==> src/rtl/line_raster_pkg.sv <==
// Shared types and constants for the line rasteriser: coordinate/colour widths,
// default screen size, FSM encoding and the queued line-command record.
package line_raster_pkg;

  localparam int COORD_W   = 10;
  localparam int COLOR_W   = 8;
  localparam int ERR_W     = 12;
  localparam int DEF_X_RES = 640;
  localparam int DEF_Y_RES = 480;

  typedef enum logic [1:0] {
    ST_IDLE  = 2'd0,
    ST_SETUP = 2'd1,
    ST_DRAW  = 2'd2
  } state_t;

  typedef struct packed {
    logic [COORD_W-1:0] x1;
    logic [COORD_W-1:0] y1;
    logic [COORD_W-1:0] x2;
    logic [COORD_W-1:0] y2;
    logic [COLOR_W-1:0] color;
  } line_cmd_t;

  localparam int CMD_W = $bits(line_cmd_t);

  function automatic logic [COORD_W-1:0] abs_diff(input logic [COORD_W-1:0] a,
                                                  input logic [COORD_W-1:0] b);
    return (a >= b) ? (a - b) : (b - a);
  endfunction

endpackage

==> src/rtl/line_cmd_fifo.sv <==
// Small synchronous FIFO holding pending line commands; flush empties it in one
// cycle. Push into a full FIFO is refused even if a pop happens the same cycle.
module line_cmd_fifo #(
  parameter int DEPTH = 2,
  parameter int WIDTH = 8
) (
  input  logic             clk,
  input  logic             rst_n,
  input  logic             flush,
  input  logic             push,
  input  logic             pop,
  input  logic [WIDTH-1:0] din,
  output logic [WIDTH-1:0] dout,
  output logic             full,
  output logic             empty
);

  localparam int PTR_W = (DEPTH > 1) ? $clog2(DEPTH) : 1;
  localparam int CNT_W = $clog2(DEPTH + 1);

  logic [WIDTH-1:0] r_mem [DEPTH];
  logic [PTR_W-1:0] r_wr_ptr;
  logic [PTR_W-1:0] r_rd_ptr;
  logic [CNT_W-1:0] r_count;
  logic             w_push;
  logic             w_pop;

  assign full   = (r_count == CNT_W'(DEPTH));
  assign empty  = (r_count == '0);
  assign w_push = push && !full;
  assign w_pop  = pop && !empty;
  assign dout   = r_mem[r_rd_ptr];

  function automatic logic [PTR_W-1:0] ptr_inc(input logic [PTR_W-1:0] p);
    return (p == PTR_W'(DEPTH - 1)) ? '0 : p + PTR_W'(1);
  endfunction

  // NOTE: sequential state uses non-blocking assignments so every flop samples
  // pre-edge values regardless of block ordering.
  always_ff @(posedge clk or negedge rst_n) begin
    if (!rst_n) begin
      r_wr_ptr <= '0;
      r_rd_ptr <= '0;
      r_count  <= '0;
    end else if (flush) begin
      r_wr_ptr <= '0;
      r_rd_ptr <= '0;
      r_count  <= '0;
    end else begin
      if (w_push) r_wr_ptr <= ptr_inc(r_wr_ptr);
      if (w_pop)  r_rd_ptr <= ptr_inc(r_rd_ptr);
      case ({w_push, w_pop})
        2'b10:   r_count <= r_count + CNT_W'(1);
        2'b01:   r_count <= r_count - CNT_W'(1);
        default: r_count <= r_count;
      endcase
    end
  end

  // NOTE: storage is left unreset; occupancy is tracked by the pointers and
  // count, so stale entries are never observed.
  always_ff @(posedge clk) begin
    if (w_push) r_mem[r_wr_ptr] <= din;
  end

endmodule

==> src/rtl/line_raster_ctrl.sv <==
// Bresenham line rasteriser: buffers line commands, walks each line one pixel
// per step and offers on-screen pixels over a valid/ready write port.
module line_raster_ctrl
  import line_raster_pkg::*;
#(
  parameter int X_RES     = DEF_X_RES,
  parameter int Y_RES     = DEF_Y_RES,
  parameter int CMD_DEPTH = 2
) (
  input  logic               clk,
  input  logic               rst_n,
  input  logic               cmd_valid,
  output logic               cmd_ready,
  input  logic [COORD_W-1:0] cmd_x1,
  input  logic [COORD_W-1:0] cmd_y1,
  input  logic [COORD_W-1:0] cmd_x2,
  input  logic [COORD_W-1:0] cmd_y2,
  input  logic [COLOR_W-1:0] cmd_color,
  input  logic               abort,
  output logic               px_valid,
  input  logic               px_ready,
  output logic [COORD_W-1:0] px_x,
  output logic [COORD_W-1:0] px_y,
  output logic [COLOR_W-1:0] px_color,
  output logic               busy,
  output logic               line_done
);

  state_t r_state;
  state_t w_state_next;

  line_cmd_t w_cmd_in;
  line_cmd_t w_cmd_head;
  logic      w_full;
  logic      w_empty;
  logic      w_push;
  logic      w_pop;

  logic [COORD_W-1:0]      r_x;
  logic [COORD_W-1:0]      r_y;
  logic [COORD_W-1:0]      r_x2;
  logic [COORD_W-1:0]      r_y2;
  logic [COLOR_W-1:0]      r_color;
  logic signed [ERR_W-1:0] r_dx;
  logic signed [ERR_W-1:0] r_dy;
  logic signed [ERR_W-1:0] r_err;
  logic                    r_sx_neg;
  logic                    r_sy_neg;
  logic                    r_line_done;

  logic signed [ERR_W-1:0] w_adx;
  logic signed [ERR_W-1:0] w_ady;
  logic signed [ERR_W:0]   w_e2;
  logic signed [ERR_W:0]   w_dx_ext;
  logic signed [ERR_W:0]   w_dy_ext;
  logic signed [ERR_W-1:0] w_err_next;
  logic                    w_step_x;
  logic                    w_step_y;
  logic                    w_on_screen;
  logic                    w_last;
  logic                    w_step;
  logic                    w_final;

  assign w_cmd_in = '{x1: cmd_x1, y1: cmd_y1, x2: cmd_x2, y2: cmd_y2, color: cmd_color};
  // A command offered alongside abort is dropped, whatever cmd_ready says.
  assign w_push   = cmd_valid && !w_full && !abort;

  line_cmd_fifo #(
    .DEPTH (CMD_DEPTH),
    .WIDTH (CMD_W)
  ) u_cmd_fifo (
    .clk   (clk),
    .rst_n (rst_n),
    .flush (abort),
    .push  (w_push),
    .pop   (w_pop),
    .din   (w_cmd_in),
    .dout  (w_cmd_head),
    .full  (w_full),
    .empty (w_empty)
  );

  assign w_adx = ERR_W'(abs_diff(w_cmd_head.x2, w_cmd_head.x1));
  assign w_ady = ERR_W'(abs_diff(w_cmd_head.y2, w_cmd_head.y1));

  assign w_on_screen = (32'(r_x) < X_RES) && (32'(r_y) < Y_RES);
  assign w_last      = (r_x == r_x2) && (r_y == r_y2);
  // Off-screen pixels are skipped silently in one cycle each.
  assign w_step      = (r_state == ST_DRAW) && (w_on_screen ? px_ready : 1'b1);
  assign w_final     = w_step && w_last;

  assign w_e2       = {r_err, 1'b0};
  assign w_dx_ext   = {r_dx[ERR_W-1], r_dx};
  assign w_dy_ext   = {r_dy[ERR_W-1], r_dy};
  assign w_step_x   = (w_e2 >= w_dy_ext);
  assign w_step_y   = (w_e2 <= w_dx_ext);
  assign w_err_next = r_err + (w_step_x ? r_dy : '0) + (w_step_y ? r_dx : '0);

  // NOTE: every signal written here gets a default first, so no path can
  // leave it unassigned and infer a latch.
  always_comb begin
    w_state_next = r_state;
    w_pop        = 1'b0;
    if (abort) begin
      w_state_next = ST_IDLE;
    end else begin
      case (r_state)
        ST_IDLE:  if (!w_empty || w_push) w_state_next = ST_SETUP;
        ST_SETUP: begin
          w_pop        = 1'b1;
          w_state_next = ST_DRAW;
        end
        ST_DRAW:  if (w_final) w_state_next = w_empty ? ST_IDLE : ST_SETUP;
        default:  w_state_next = ST_IDLE;
      endcase
    end
  end

  always_ff @(posedge clk or negedge rst_n) begin
    if (!rst_n) r_state <= ST_IDLE;
    else        r_state <= w_state_next;
  end

  always_ff @(posedge clk or negedge rst_n) begin
    if (!rst_n) begin
      r_x         <= '0;
      r_y         <= '0;
      r_x2        <= '0;
      r_y2        <= '0;
      r_color     <= '0;
      r_dx        <= '0;
      r_dy        <= '0;
      r_err       <= '0;
      r_sx_neg    <= 1'b0;
      r_sy_neg    <= 1'b0;
      r_line_done <= 1'b0;
    end else begin
      r_line_done <= w_final && !abort;
      if (r_state == ST_SETUP && !abort) begin
        r_x      <= w_cmd_head.x1;
        r_y      <= w_cmd_head.y1;
        r_x2     <= w_cmd_head.x2;
        r_y2     <= w_cmd_head.y2;
        r_color  <= w_cmd_head.color;
        r_sx_neg <= (w_cmd_head.x2 < w_cmd_head.x1);
        r_sy_neg <= (w_cmd_head.y2 < w_cmd_head.y1);
        r_dx     <= w_adx;
        r_dy     <= -w_ady;
        r_err    <= w_adx - w_ady;
      end else if (w_step && !w_last && !abort) begin
        r_err <= w_err_next;
        if (w_step_x) r_x <= r_sx_neg ? (r_x - 1'b1) : (r_x + 1'b1);
        if (w_step_y) r_y <= r_sy_neg ? (r_y - 1'b1) : (r_y + 1'b1);
      end
    end
  end

  assign cmd_ready = !w_full;
  assign px_valid  = (r_state == ST_DRAW) && w_on_screen;
  assign px_x      = r_x;
  assign px_y      = r_y;
  assign px_color  = r_color;
  assign busy      = (r_state != ST_IDLE) || !w_empty;
  assign line_done = r_line_done;

endmodule
==> config.mk <==
export PLATFORM = asap7
export DESIGN_NAME = line_raster_ctrl
export DESIGN_NICKNAME = d
export VERILOG_FILES = /design/src/rtl/line_raster_pkg.sv /design/src/rtl/line_cmd_fifo.sv /design/src/rtl/line_raster_ctrl.sv
export SDC_FILE = /design/constraint.sdc
export NUM_CORES = 1
export LEC_CHECK = 0
export BUFFER_PORTS_ARGS = -buffer_cell BUFx2_ASAP7_75t_R
export CORE_UTILIZATION = 30
export CORNER = BC
export CTS_BUF_LIST = BUFx16f_ASAP7_75t_R
export CTS_CLUSTER_DIAMETER = 8
export DETAILED_ROUTE_END_ITERATION = 8
export PLACE_DENSITY = 0.54
export SLEW_MARGIN = 25
export SYNTH_ARGS = -nofsm -noshare
export SYNTH_HDL_FRONTEND = slang
export SYNTH_SLANG_ARGS = --single-unit
export TNS_END_PERCENT = 1
==> constraint.sdc <==
# times in ps, capacitances in fF
create_clock -name clk -period 640 [get_ports clk]
set_clock_uncertainty 5 [all_clocks]
set_input_delay 128 -clock clk [delete_from_list [all_inputs] [get_ports clk]]
set_output_delay 128 -clock clk [all_outputs]
set_load 5 [all_outputs]
==> results of run 1 <==
-- area by class of cell --
class / instances / area [um2]
Clock inverter: 15 / 3.40
Clock buffer: 17 / 5.45
Timing Repair Buffer: 104 / 8.16
Tap cell: 184 / 5.37
Inverter: 102 / 4.48
Multi-Input combinational cell: 1088 / 118
Tie cell: 90 / 3.94
Sequential cell: 186 / 62.1
Fill cell: 2921 / 412
-- worst paths after layout --
kind                       slack [ps]  cells past startpoint   endpoint
setup / recovery                   17                     25  r_err[11]
hold / removal                     37                      1    r_dx[0]
setup reg to reg                   17                     25  r_err[11]
hold reg to reg                    37                      1    r_dx[0]
max in group asynchronous         425                      2  line_done
min in group asynchronous         113                      1    px_y[4]
-- layout by cell type, fill, tap and decap left out, types with 84 or more instances in the layout --
| master | Yosys | routed |
|---|---|---|
| TIEHIx1 | 1 | 90 |
| XNOR2x2 | 92 | 92 |
| NAND2x1 | 93 | 93 |
| DFFHQNx1 | 96 | 96 |
| AO21x1 | 234 | 233 |
| NOR2x1 | 145 | 144 |
| INVx1 | 102 | 101 |
| AND2x2 | 102 | 102 |
| BUFx2 | 66 | 84 |
| DFFASRHQNx1 | 90 | 90 |
-- synth_stat cells, types with 19 or more instances --
library cell | count | area (um2)
AO21x1 | 234 | 20.5
INVx1 | 102 | 4.46
OR2x2 | 38 | 3.32
OA21x2 | 44 | 4.49
DFFASRHQNx1 | 90 | 34.1
NAND2x1 | 93 | 8.14
DFFHQNx1 | 96 | 28.0
OAI21x1 | 25 | 2.92
AND3x1 | 28 | 2.45
OA211x2 | 24 | 2.80
OR3x1 | 20 | 1.75
AOI21x1 | 38 | 4.43
AND4x1 | 19 | 1.94
AND2x2 | 102 | 8.92
BUFx2 | 66 | 4.81
NOR2x1 | 145 | 12.7
MAJx2 | 40 | 5.25
XOR2x2 | 30 | 4.81
XNOR2x2 | 92 | 14.8
-- power by group through the flow --
stage	Clock, W	Sequential [W]	Combinational (W)
2_1_floorplan	0	0.000883	0.00243
3_3_place_gp	0	0.000928	0.00268
3_5_place_dp	0	0.000930	0.00269
4_1_cts	0.000497	0.000920	0.00271
5_1_grt	0.000513	0.000932	0.00282
6_report	0.000492	0.000916	0.00272
-- repair_timing --
item / CTS / global route
setup buffers: 1 / 6
endpoints found under the setup margin: 1 / 2
gates resized for setup: 0 / 3
hold buffers: 0 / 0
endpoints found under the hold margin: 0 / 0
pin swaps: 1 / 6
-- logic make-up (layout without fill, tap and decap cells) --
logic type,count (synthesis),after routing
adders and majority gates,56,56
buffers and inverters,173,238
DFF,186,186
xor gates and xnor gates,123,123
other,1,90
and+or+nand+nor,473,473
AOI/OAI and AO/OA,436,436
-- stage by stage --
stage	setup WS, ps	area, um2	total power, W
finish	16.7	211	0.00412
floorplan	22.2	193	0.00331
global route	1.01	211	0.00427
CTS	8.81	210	0.00412
detailed placement	-0.880	201	0.00362
global placement	9.07	201	0.00361
-- state kept, by name, summed over array words and instances (netlist names) --
signal / cells
r_sy_neg: 1
px_y: 10
line_done: 1
r_state: 2
u_cmd_fifo.r_wr_ptr: 1
r_dx: 10
r_err: 12
u_cmd_fifo.r_rd_ptr: 1
px_x: 10
u_cmd_fifo.r_count: 2
px_color: 8
r_y2: 10
r_sx_neg: 1
r_dy: 11
u_cmd_fifo.r_mem: 96
r_x2: 10
-- critical path, delay by kind of cell (launching register included) --
kind            cells  cell delay, ps
fa+ha+maj          12             291
compound gates      8             143
simple gates        3              74
flops               1              57
xor+xnor            1              20
buf+inv             1              12
-- per-layer routing --
| metal | global-route usage (%) | part of all wire [%] | vias to the layer above |
|---|---|---|---|
| M7 | 0 | 0 | - |
| M6 | 0 | 0 | 0 |
| M5 | 1.54 | 1.9 | 0 |
| M4 | 2.00 | 6.5 | 67 |
| M3 | 13.4 | 47 | 488 |
| M2 | 17.7 | 45 | 7373 |
| M1 | - | - | 5077 |
==> impl_results.md, run 1 <==
* Post-route ant nets at 0
* Post-route insts no fill at 1,786
* Setup CP Type: flop to flop
* Clock insertion delay at the later pin of the skew report at about 58 ps
* Crit-path slowest cell: DFFASRHQNx1
* Max Buffers Root-to-Sink at 2
* Sequential area share after synthesis at 32.8%
* DR pass1 iterations at 4
* Total GRT Usage at 7.10%
* RR Startpoint: r_err[0]
* Final min period at 623 ps
* DR DRC count at 0
* WP data required at 669 ps
* Cells after synthesis at approximately 1.4k
* RSZ-0062 raised after global routing: false
* DIE WIDTH at approximately 27 um
* Leakage dissipation at 127 nW
* Die area at 736 um2
* Post-synthesis compound-gate area fraction at 24.6%
* Cell-internal power at between 0.002 and 0.0025 W
* Initial DRC Count at 258
* Wirelength per Cell at 2.41 um
* Syn_area_per_cell at 0.131 um2
* Pwr Density at 19,600 nW/um2
* Port buffer count at 84
* Endpoints failing hold at 0
* CP startpoint: r_err[0]
* CTS tree: done
* Largest net degree at the start of global routing at 80
* Simple-Gate Fraction of Synth Area at 22.5%
* Crit path max fanout at 5
* Tcrit/Tclk final at 97.4%
* Total Nets Final at 1,658
* M3 wire length at 2010 um
* Sw frac at between 40% and 50%
* Largest family of logic cells by synthesized area: compound AO/OA/AOI/OAI gates
* Adder-Cell Fraction of Synth Area at 4.49%
* DRT M2 WL at 1930 um
* Outcome: complete, no violations
* Crit start category: flop
* Net Sw Power at 0.00169 W
* Min-delay worst type: flop to flop
* Measured slew at the worst slew-check pin at 209 ps
* First-pass GRT wire length at 6530 um
* Final setup vio count at 0
* Clock root buffer: BUFx16f
* Max Fclk at 1600 MHz
* Max-slew headroom at 34.6%
* Asr flop ratio synth at 48.4%
* Cell area after synthesis at 189 um2
* Die Height at around 27 um
* Initial Utilization at 30.4%
* M4 wirelength from detailed routing at approximately 280 um
* WP data arrival at about 650 ps
* Number of distinct library cells after synthesis at 46
* Max-Cap Viols at 0
* I/O pins at 85
* Clk pwr share at 11.9%
* Reg clk slew, reported paths at 13 ps
* Xor/xnor share of the synthesized area at a little over a tenth
* P&R area growth vs syn at 11.1%
* Setup TNS at 0 ps
* Worst Hold Launch: r_dx[0]
* Placed insts at 1,747
* Number of synthesized register bits at ~190
* Worst vdd ir at 5430 uV
* RePlAce Congestion at 0.592
* WL final at 4300 um
* Hold Slack at 37.0 ps
* Crit path largest cell delay at 57 ps
* Vias in the first global route at 11.7k
* Ys Warns at 1
* # rows at 92
* Vias after detailed routing at 13.0k
* Final slew viol count at 0
* Seq pwr share at 22.2%
* Critical Path Most Common Cell: MAJx2
* Combinational power share at 65.9%
* Setup crit end kind: flop
* Diodes inserted at 0
* Share of cells above drive strength 1 at 33.3%
* Final Util at between 30% and 40%
* CTS H-Tree Depth at 4
* Num CTS Buffers at 17
* CORE AREA at 622 um2
* Hpwl dp at 3310 um
* Vias per std cell at 7.28
* GRT overflow at 0
* Synth Flop Type: DFFHQNx1
* Clock sinks at between 150 and 200
(Power assumes the default switching activity.)
==> run 2: changes to the inputs <==
--- a/config.mk
+++ b/config.mk
@@ -11,7 +11,7 @@
 export CTS_BUF_LIST = BUFx16f_ASAP7_75t_R
 export CTS_CLUSTER_DIAMETER = 8
 export DETAILED_ROUTE_END_ITERATION = 8
-export PLACE_DENSITY = 0.54
+export PLACE_DENSITY_LB_ADDON = 0.15
 export SLEW_MARGIN = 25
 export SYNTH_ARGS = -nofsm -noshare
 export SYNTH_HDL_FRONTEND = slang
==> run 2 against run 1 <==
Critical path depth increased by 1. Sequential share of layout area is essentially flat. Clock power is 6.5% higher. Sequential power about the same. Final area fell by 0.12%. Highest routed layer unchanged.
==> impl_results.md, run 2 (same netlist as run 1, synthesis figures left out) <==
* Outcome: complete, no violations (unchanged)
* Post-CTS Setup Inserts at 0 (was 1)
* Commonest non-fill, non-tap cell in the layout: AO21x1 (unchanged)
* WP depth at 26 (was 25)
* Sw frac at 40.3% (was 40.9%)
* P&R area growth vs syn at 11.0% (was 11.1%)
* Critical Path Most Common Cell: MAJx2 (unchanged)
* Min-delay worst type: flop to flop (unchanged)
* # rows at 92 (unchanged)
* Max Buffers Root-to-Sink at 2 (unchanged)
* RSZ-0062 raised after global routing: false (unchanged)
* Final setup vio count at 0 (unchanged)
* Clk pwr share at 12.7% (was 11.9%)
* Combinational power share at 65.2% (was 65.9%)
* DIE WIDTH at 27.1 um (unchanged)
* Net Sw Power at 0.00166 W (was 0.00169 W)
* DR pass1 iterations at 4 (unchanged)
* Post-route ant nets at 0 (unchanged)
* CTS tree: done (unchanged)
* Setup TNS at 0 ps (unchanged)
* CORE AREA at 622 um2 (unchanged)
* Num CTS Buffers at 17 (unchanged)
* Register-to-Register Path Depth at 26 (was 25)
* Final Util at 33.8% (about the same)
* Pwr Density at 19,600 nW/um2 (about the same)
* WP data arrival at 653 ps (was 652 ps)
* Largest net degree at the start of global routing at 97 (was 80)
* Max-slew headroom at 34.6% (about the same)
* Tcrit/Tclk final at 97.5% (was 97.4%)
* Initial DRC Count at 259 (was 258)
* Final Cell Area at 210 um2 (was 211 um2)
* Total GRT Usage at 7.45% (was 7.10%)
* Worst vdd ir at 5270 uV (was 5430 uV)
* Setup CP Type: flop to flop (unchanged)
* First-pass GRT wire length at 6760 um (was 6530 um)
* Buf/Inv on CP at 2 (was 1)
* Vias in the first global route at 11.6k (was 11.7k)
* Wirelength per Cell at 2.54 um (was 2.41 um)
* DR DRC count at 0 (unchanged)
* Post-place setup slack at 23.4 ps (was -0.880 ps)
* Cell family with most CP delay: adder cells (unchanged)
* Reg clk slew, reported paths at 11 ps (was 13 ps)
* WL final at 4530 um (was 4300 um)
* Largest regs: u_cmd_fifo.r_mem (96), r_err (12), r_dy (11) (unchanged)
* M4 wirelength from detailed routing at 223 um (was 278 um)
* Number of flip-flops in the largest register at 96 (unchanged)
* Fillers at 3,064 (was 2,921)
* Cell-internal power at 0.00246 W (was 0.00244 W)
* Final min period at 624 ps (was 623 ps)
* Crit-path slowest cell: FAx1 (was DFFASRHQNx1)
* Register area at 62.1 um2 (unchanged)
* I/O pins at 85 (unchanged)
* PostCTS Resize Cnt at 0 (unchanged)
* Vias per std cell at 7.35 (was 7.28)
* Reg with most FFs: u_cmd_fifo.r_mem (unchanged)
* CTS H-Tree Depth at 4 (unchanged)
* Max Fclk at 1600 MHz (about the same)
* Total Nets Final at 1,654 (was 1,658)
* Clock root buffer: BUFx16f (unchanged)
* Clock insertion delay at the later pin of the skew report at 57 ps (was 58 ps)
* Vias after detailed routing at 13.1k (was 13.0k)
* Clock sinks at 186 (unchanged)
* Measured slew at the worst slew-check pin at 209 ps (about the same)
* Placed cell area at 201 um2 (about the same)
* Share of cells above drive strength 1 at 32.8% (was 33.3%)
* GRT overflow at 0 (unchanged)
* Crit start category: flop (unchanged)
* Die area at 736 um2 (unchanged)
* Seq pwr share at 22.1% (was 22.2%)
* Final WS setup at 15.7 ps (was 16.7 ps)
* DRT M2 WL at 2150 um (was 1930 um)
* Crit path max fanout at 4 (was 5)
* Initial Utilization at 30.4% (unchanged)
* Max-Cap Viols at 0 (unchanged)
* RePlAce Congestion at 0.574 (was 0.592)
* Hold path cells at 1 (unchanged)
* Area of the multi-input gates at 118 um2 (about the same)
* Final slew viol count at 0 (unchanged)
* WP data required at 668 ps (was 669 ps)
* Leakage dissipation at 127 nW (about the same)
* M3 wire length at 2090 um (was 2010 um)
* Hold Slack at 37.1 ps (was 37.0 ps)
* Die Height at 27.1 um (unchanged)
* Commonest non-fill, non-tap cells in the layout: AO21x1 (234), NOR2x1 (145), INVx1 (104) (was AO21x1 (233), NOR2x1 (144), AND2x2 (102))
* Hold_buf cts at 0 (unchanged)
* Setup crit end kind: flop (unchanged)
* Hpwl dp at 3470 um (was 3310 um)
* Port buffer count at 84 (unchanged)
* Crit path largest cell delay at 49 ps (was 57 ps)
* Diodes inserted at 0 (unchanged)
* Endpoints failing hold at 0 (unchanged)
-- run 2: cell count changes in the layout (fill, tap and decap cells not counted), sizes merged --
cell,change
CKINVDC,-3
INV,-1
-- run 2: power groups by stage --
| stage | sequential [W] | clock, W | combinational (W) |
|---|---|---|---|
| 6_report | 0.000913 | 0.000524 | 0.00269 |
| 5_1_grt | 0.000929 | 0.000545 | 0.00281 |
| 4_1_cts | 0.000916 | 0.000533 | 0.00271 |
| 3_5_place_dp | 0.000926 | 0 | 0.00270 |
| 3_3_place_gp | 0.000926 | 0 | 0.00269 |
| 2_1_floorplan | 0.000883 | 0 | 0.00243 |
-- run 2: worst paths after layout --
| check | from | end | slack (ps) |
|---|---|---|---|
| max | r_dy[1] | r_err[11] | 16 |
| min in group asynchronous | rst_n | px_color[2] | 100 |
| max in group asynchronous | rst_n | r_y2[3] | 412 |
| min | r_y2[6] | r_y2[6] | 37 |
| min reg2reg | r_y2[6] | r_y2[6] | 37 |
| max reg2reg | r_dy[1] | r_err[11] | 16 |
-- run 2: worst register-to-register path, delay by kind of cell, from the launching register on --
kind / cells / stage delay [ps]
adders and majority gates: 12 / 289
AOI/OAI and AO/OA: 8 / 149
and+or+nand+nor: 3 / 74
DFF: 1 / 46
buffers and inverters: 2 / 25
xor gates and xnor gates: 1 / 20
-- run 2: cell type report --
type | count | share of cell area (%)
Tie cell | 90 | 1.87
Sequential cell | 186 | 29.5
Multi-Input combinational cell | 1088 | 55.9
Inverter | 102 | 2.13
Timing Repair Buffer | 100 | 3.77
Clock inverter | 11 | 1.03
Tap cell | 184 | 2.55
Clock buffer | 21 | 3.20
-- run 2: through the flow --
stage	total power [W]	instances
floorplan	0.00331	1537
global placement	0.00362	1749
detailed placement	0.00363	1749
CTS	0.00416	1781
global route	0.00428	1782
finish	0.00413	1782
-- run 2: layer usage --
metal / track usage, % / share of wire, %
M3: 13.7 / 46
M2: 19.4 / 47
M7: 0 / 0
M4: 1.79 / 4.9
M5: 1.58 / 1.7
M6: 0 / 0
==> run 3: changes to the inputs <==
--- a/config.mk
+++ b/config.mk
@@ -5,6 +5,7 @@
 export SDC_FILE = /design/constraint.sdc
 export NUM_CORES = 1
 export LEC_CHECK = 0
+export ABC_AREA = 1
 export BUFFER_PORTS_ARGS = -buffer_cell BUFx2_ASAP7_75t_R
 export CORE_UTILIZATION = 30
 export CORNER = BC
==> run 3 against run 2 <==
Critical endpoint is now r_err[6]. Largest cell class unchanged. Non-clock buffer count shrank 2. Maximum frequency grew 10%. Sequential share of layout area shrank 2.3 points.
==> impl_results.md, run 3 <==
* Clock sinks at 186 (unchanged)
* Post-CTS Setup Inserts at 0 (unchanged)
* Register-to-Register Path Depth at 21 (was 26)
* Commonest non-fill, non-tap cells in the layout: NAND2x1 (265), NOR2x1 (217), INVx1 (215) (was AO21x1 (234), NOR2x1 (145), INVx1 (104))
* Max Fclk at 1770 MHz (was 1600 MHz)
* DIE WIDTH at 28.1 um (was 27.1 um)
* Initial DRC Count at 236 (was 259)
* CP startpoint: u_cmd_fifo.r_rd_ptr (was r_dy[1])
* Worst Hold Launch: r_y2[7] (was r_y2[6])
* DR pass1 iterations at 4 (unchanged)
* Crit-path slowest cell: BUFx3 (was FAx1)
* I/O pins at 85 (unchanged)
* WP data required at 668 ps (about the same)
* Max Buffers Root-to-Sink at 2 (unchanged)
* GRT overflow at 0 (unchanged)
* RSZ-0062 raised after global routing: false (unchanged)
* Largest regs: u_cmd_fifo.r_mem (96), r_err (12), r_dy (11) (unchanged)
* DRT M2 WL at 2270 um (was 2150 um)
* Endpoints failing hold at 0 (unchanged)
* Vias in the first global route at 12.8k (was 11.6k)
* WHS Endpoint: r_y2[7] (was r_y2[6])
* CORE AREA at 676 um2 (was 622 um2)
* Diodes inserted at 0 (unchanged)
* Reg with most FFs: u_cmd_fifo.r_mem (unchanged)
* Top cell type's share of synthesized area at 16.6% (was 18.0%)
* Number of flip-flops in the largest register at 96 (unchanged)
* Clock root buffer: BUFx16f (unchanged)
* Asr flop ratio synth at 48.4% (unchanged)
* Die Height at 28.1 um (was 27.1 um)
* CTS H-Tree Depth at 4 (unchanged)
* Commonest non-fill, non-tap cell in the layout: NAND2x1 (was AO21x1)
* Post-place setup slack at 84.5 ps (was 23.4 ps)
* Num CTS Buffers at 17 (unchanged)
* Die area at 792 um2 (was 736 um2)
* Largest net degree at the start of global routing at 56 (was 97)
* Wirelength per Cell at 2.38 um (was 2.54 um)
* Port buffer count at 84 (unchanged)
* Max Used Layer: M5 (unchanged)
* Total GRT Usage at 7.64% (was 7.45%)
* Setup crit end kind: flop (unchanged)
* Clock insertion delay at the later pin of the skew report at 54 ps (was 57 ps)
* Final slew viol count at 0 (unchanged)
* Hpwl dp at 3920 um (was 3470 um)
* PostCTS Resize Cnt at 0 (unchanged)
* Final setup vio count at 0 (unchanged)
* Vias per std cell at 6.84 (was 7.35)
* # rows at 96 (was 92)
* Sequential area share after synthesis at 30.3% (was 32.8%)
* P&R area growth vs syn at 11.2% (was 11.0%)
* M3 wire length at 2350 um (was 2090 um)
* Min-delay worst type: flop to flop (unchanged)
* Area leader, netlist: DFFASRHQNx1 (unchanged)
* Max-Cap Viols at 0 (unchanged)
* Post-synth top cells: NAND2x1 (266), NOR2x1 (217), INVx1 (216) (was AO21x1 (234), NOR2x1 (145), AND2x2 (102), INVx1 (102), DFFHQNx1 (96))
* Hold Slack at 36.6 ps (was 37.1 ps)
* Synth top area cells: DFFASRHQNx1 (17%), DFFHQNx1 (14%), NAND2x1 (11%) (was DFFASRHQNx1 (18%), DFFHQNx1 (15%), AO21x1 (11%))
* Crit path max fanout at 54 (was 4)
* Post-route ant nets at 0 (unchanged)
* Crit path largest cell delay at 53 ps (was 49 ps)
* Cell family with most CP delay: simple AND/OR/NAND/NOR gates (was adder cells)
* M4 wirelength from detailed routing at 262 um (was 223 um)
* RePlAce Congestion at 0.570 (was 0.574)
* Max-slew headroom at 40.7% (was 34.6%)
* Hold path cells at 1 (unchanged)
* First-pass GRT wire length at 7470 um (was 6760 um)
* Critical Path Most Common Cell: NAND2x1 (was MAJx2)
* RR Startpoint: u_cmd_fifo.r_rd_ptr (was r_dy[1])
* Buf/Inv on CP at 4 (was 2)
* Final WS setup at 74.6 ps (was 15.7 ps)
* Setup TNS at 0 ps (unchanged)
* Cell area after synthesis at 205 um2 (was 189 um2)
* Ys Warns at 1 (unchanged)
* Reg clk slew, reported paths at 12 ps (was 11 ps)
* DR DRC count at 0 (unchanged)
* Synth Flop Type: DFFHQNx1 (unchanged)
* Measured slew at the worst slew-check pin at 190 ps (was 209 ps)
* Initial Utilization at 30.3% (was 30.4%)
* Crit start category: flop (unchanged)
* Cells after synthesis at 1,690 (was 1,448)
* WL final at 4970 um (was 4530 um)
* Outcome: complete, no violations (unchanged)
* Fillers at 3,402 (was 3,064)
* Share of cells above drive strength 1 at 21.4% (was 32.8%)
* Number of synthesized register bits at 186 (unchanged)
* Final min period at 565 ps (was 624 ps)
* Crit Reg-Reg Endpoint: r_err[6] (was r_err[11])
* CTS tree: done (unchanged)
* Tcrit/Tclk final at 88.3% (was 97.5%)
* Number of distinct library cells after synthesis at 43 (was 46)
* Hold_buf cts at 0 (unchanged)
* Crit-path cells: BUFx3, NAND2x1, OAI21x1, INVx1, NOR2x1, INVx1, NAND2x1, NOR2x1, AOI21x1, OAI21x1, NAND2x1, NAND2x1, NOR2x1, OAI21x1, NAND2x1, INVx1, NOR2x1, AOI21x1, XOR2x2, NAND2x1, AOI21x1
* Count leader, synth: NAND2x1 (was AO21x1)
* Total Nets Final at 1,902 (was 1,654)
* WP data arrival at 594 ps (was 653 ps)
* Syn_area_per_cell at 0.121 um2 (was 0.131 um2)
* Reg2Reg Setup Slack at 75 ps (was 16 ps)
* Vias after detailed routing at 14.3k (was 13.1k)
* Setup CP Type: flop to flop (unchanged)
## run 3: logic make-up (layout without fill, tap and decap cells)
logic type / after synthesis / count (layout) / synth area share [%]
simple gates: 630 / 630 / 27.8
other cells: 1 / 90 / 0.0213
fa+ha+maj: 28 / 28 / 2.36
buf+inv: 285 / 352 / 7.53
compound gates: 456 / 456 / 23.9
flops: 186 / 186 / 30.3
xor+xnor: 104 / 104 / 8.13
## run 3: worst max-delay path by stage
| stage | endpoint | cells past startpoint |
|---|---|---|
| final | r_err[6] | 21 |
| after global routing | r_err[6] | 21 |
| after CTS | r_err[6] | 21 |
| after detailed placement | r_err[11] | 26 |
| after global placement | r_err[11] | 26 |
| after floorplan | r_err[11] | 24 |
## run 3: layout make-up
class | count | area, um2 | share of cell area, %
repair buffers | 98 | 7.58 | 3.32
tie cells | 90 | 3.94 | 1.73
flip-flops and latches | 186 | 62.1 | 27.2
well taps | 241 | 7.03 | 3.08
multi-input cells | 1218 | 128 | 55.9
clock buffers | 18 | 5.77 | 2.53
inverters | 222 | 9.84 | 4.31
clock inverters | 14 | 4.23 | 1.85
## run 3: metal layers
layer,up-vias,track usage [%]
M6,0,0
M1,5607,-
M3,516,14.7
M7,-,0
M5,0,1.44
M4,75,1.80
M2,8068,19.4
## run 3: stage by stage
step           cells  util [%]  cell area [um2]
2_1_floorplan   1779         -              209
3_3_place_gp    2055      32.3              218
3_5_place_dp    2055      32.3              218
4_1_cts         2087      33.7              228
5_1_grt         2087      33.7              228
6_report        2087      33.7              228
Power of run 3 is not shown: default switching activity piles up to over one toggle a cycle in this logic, so the estimate is an artifact.
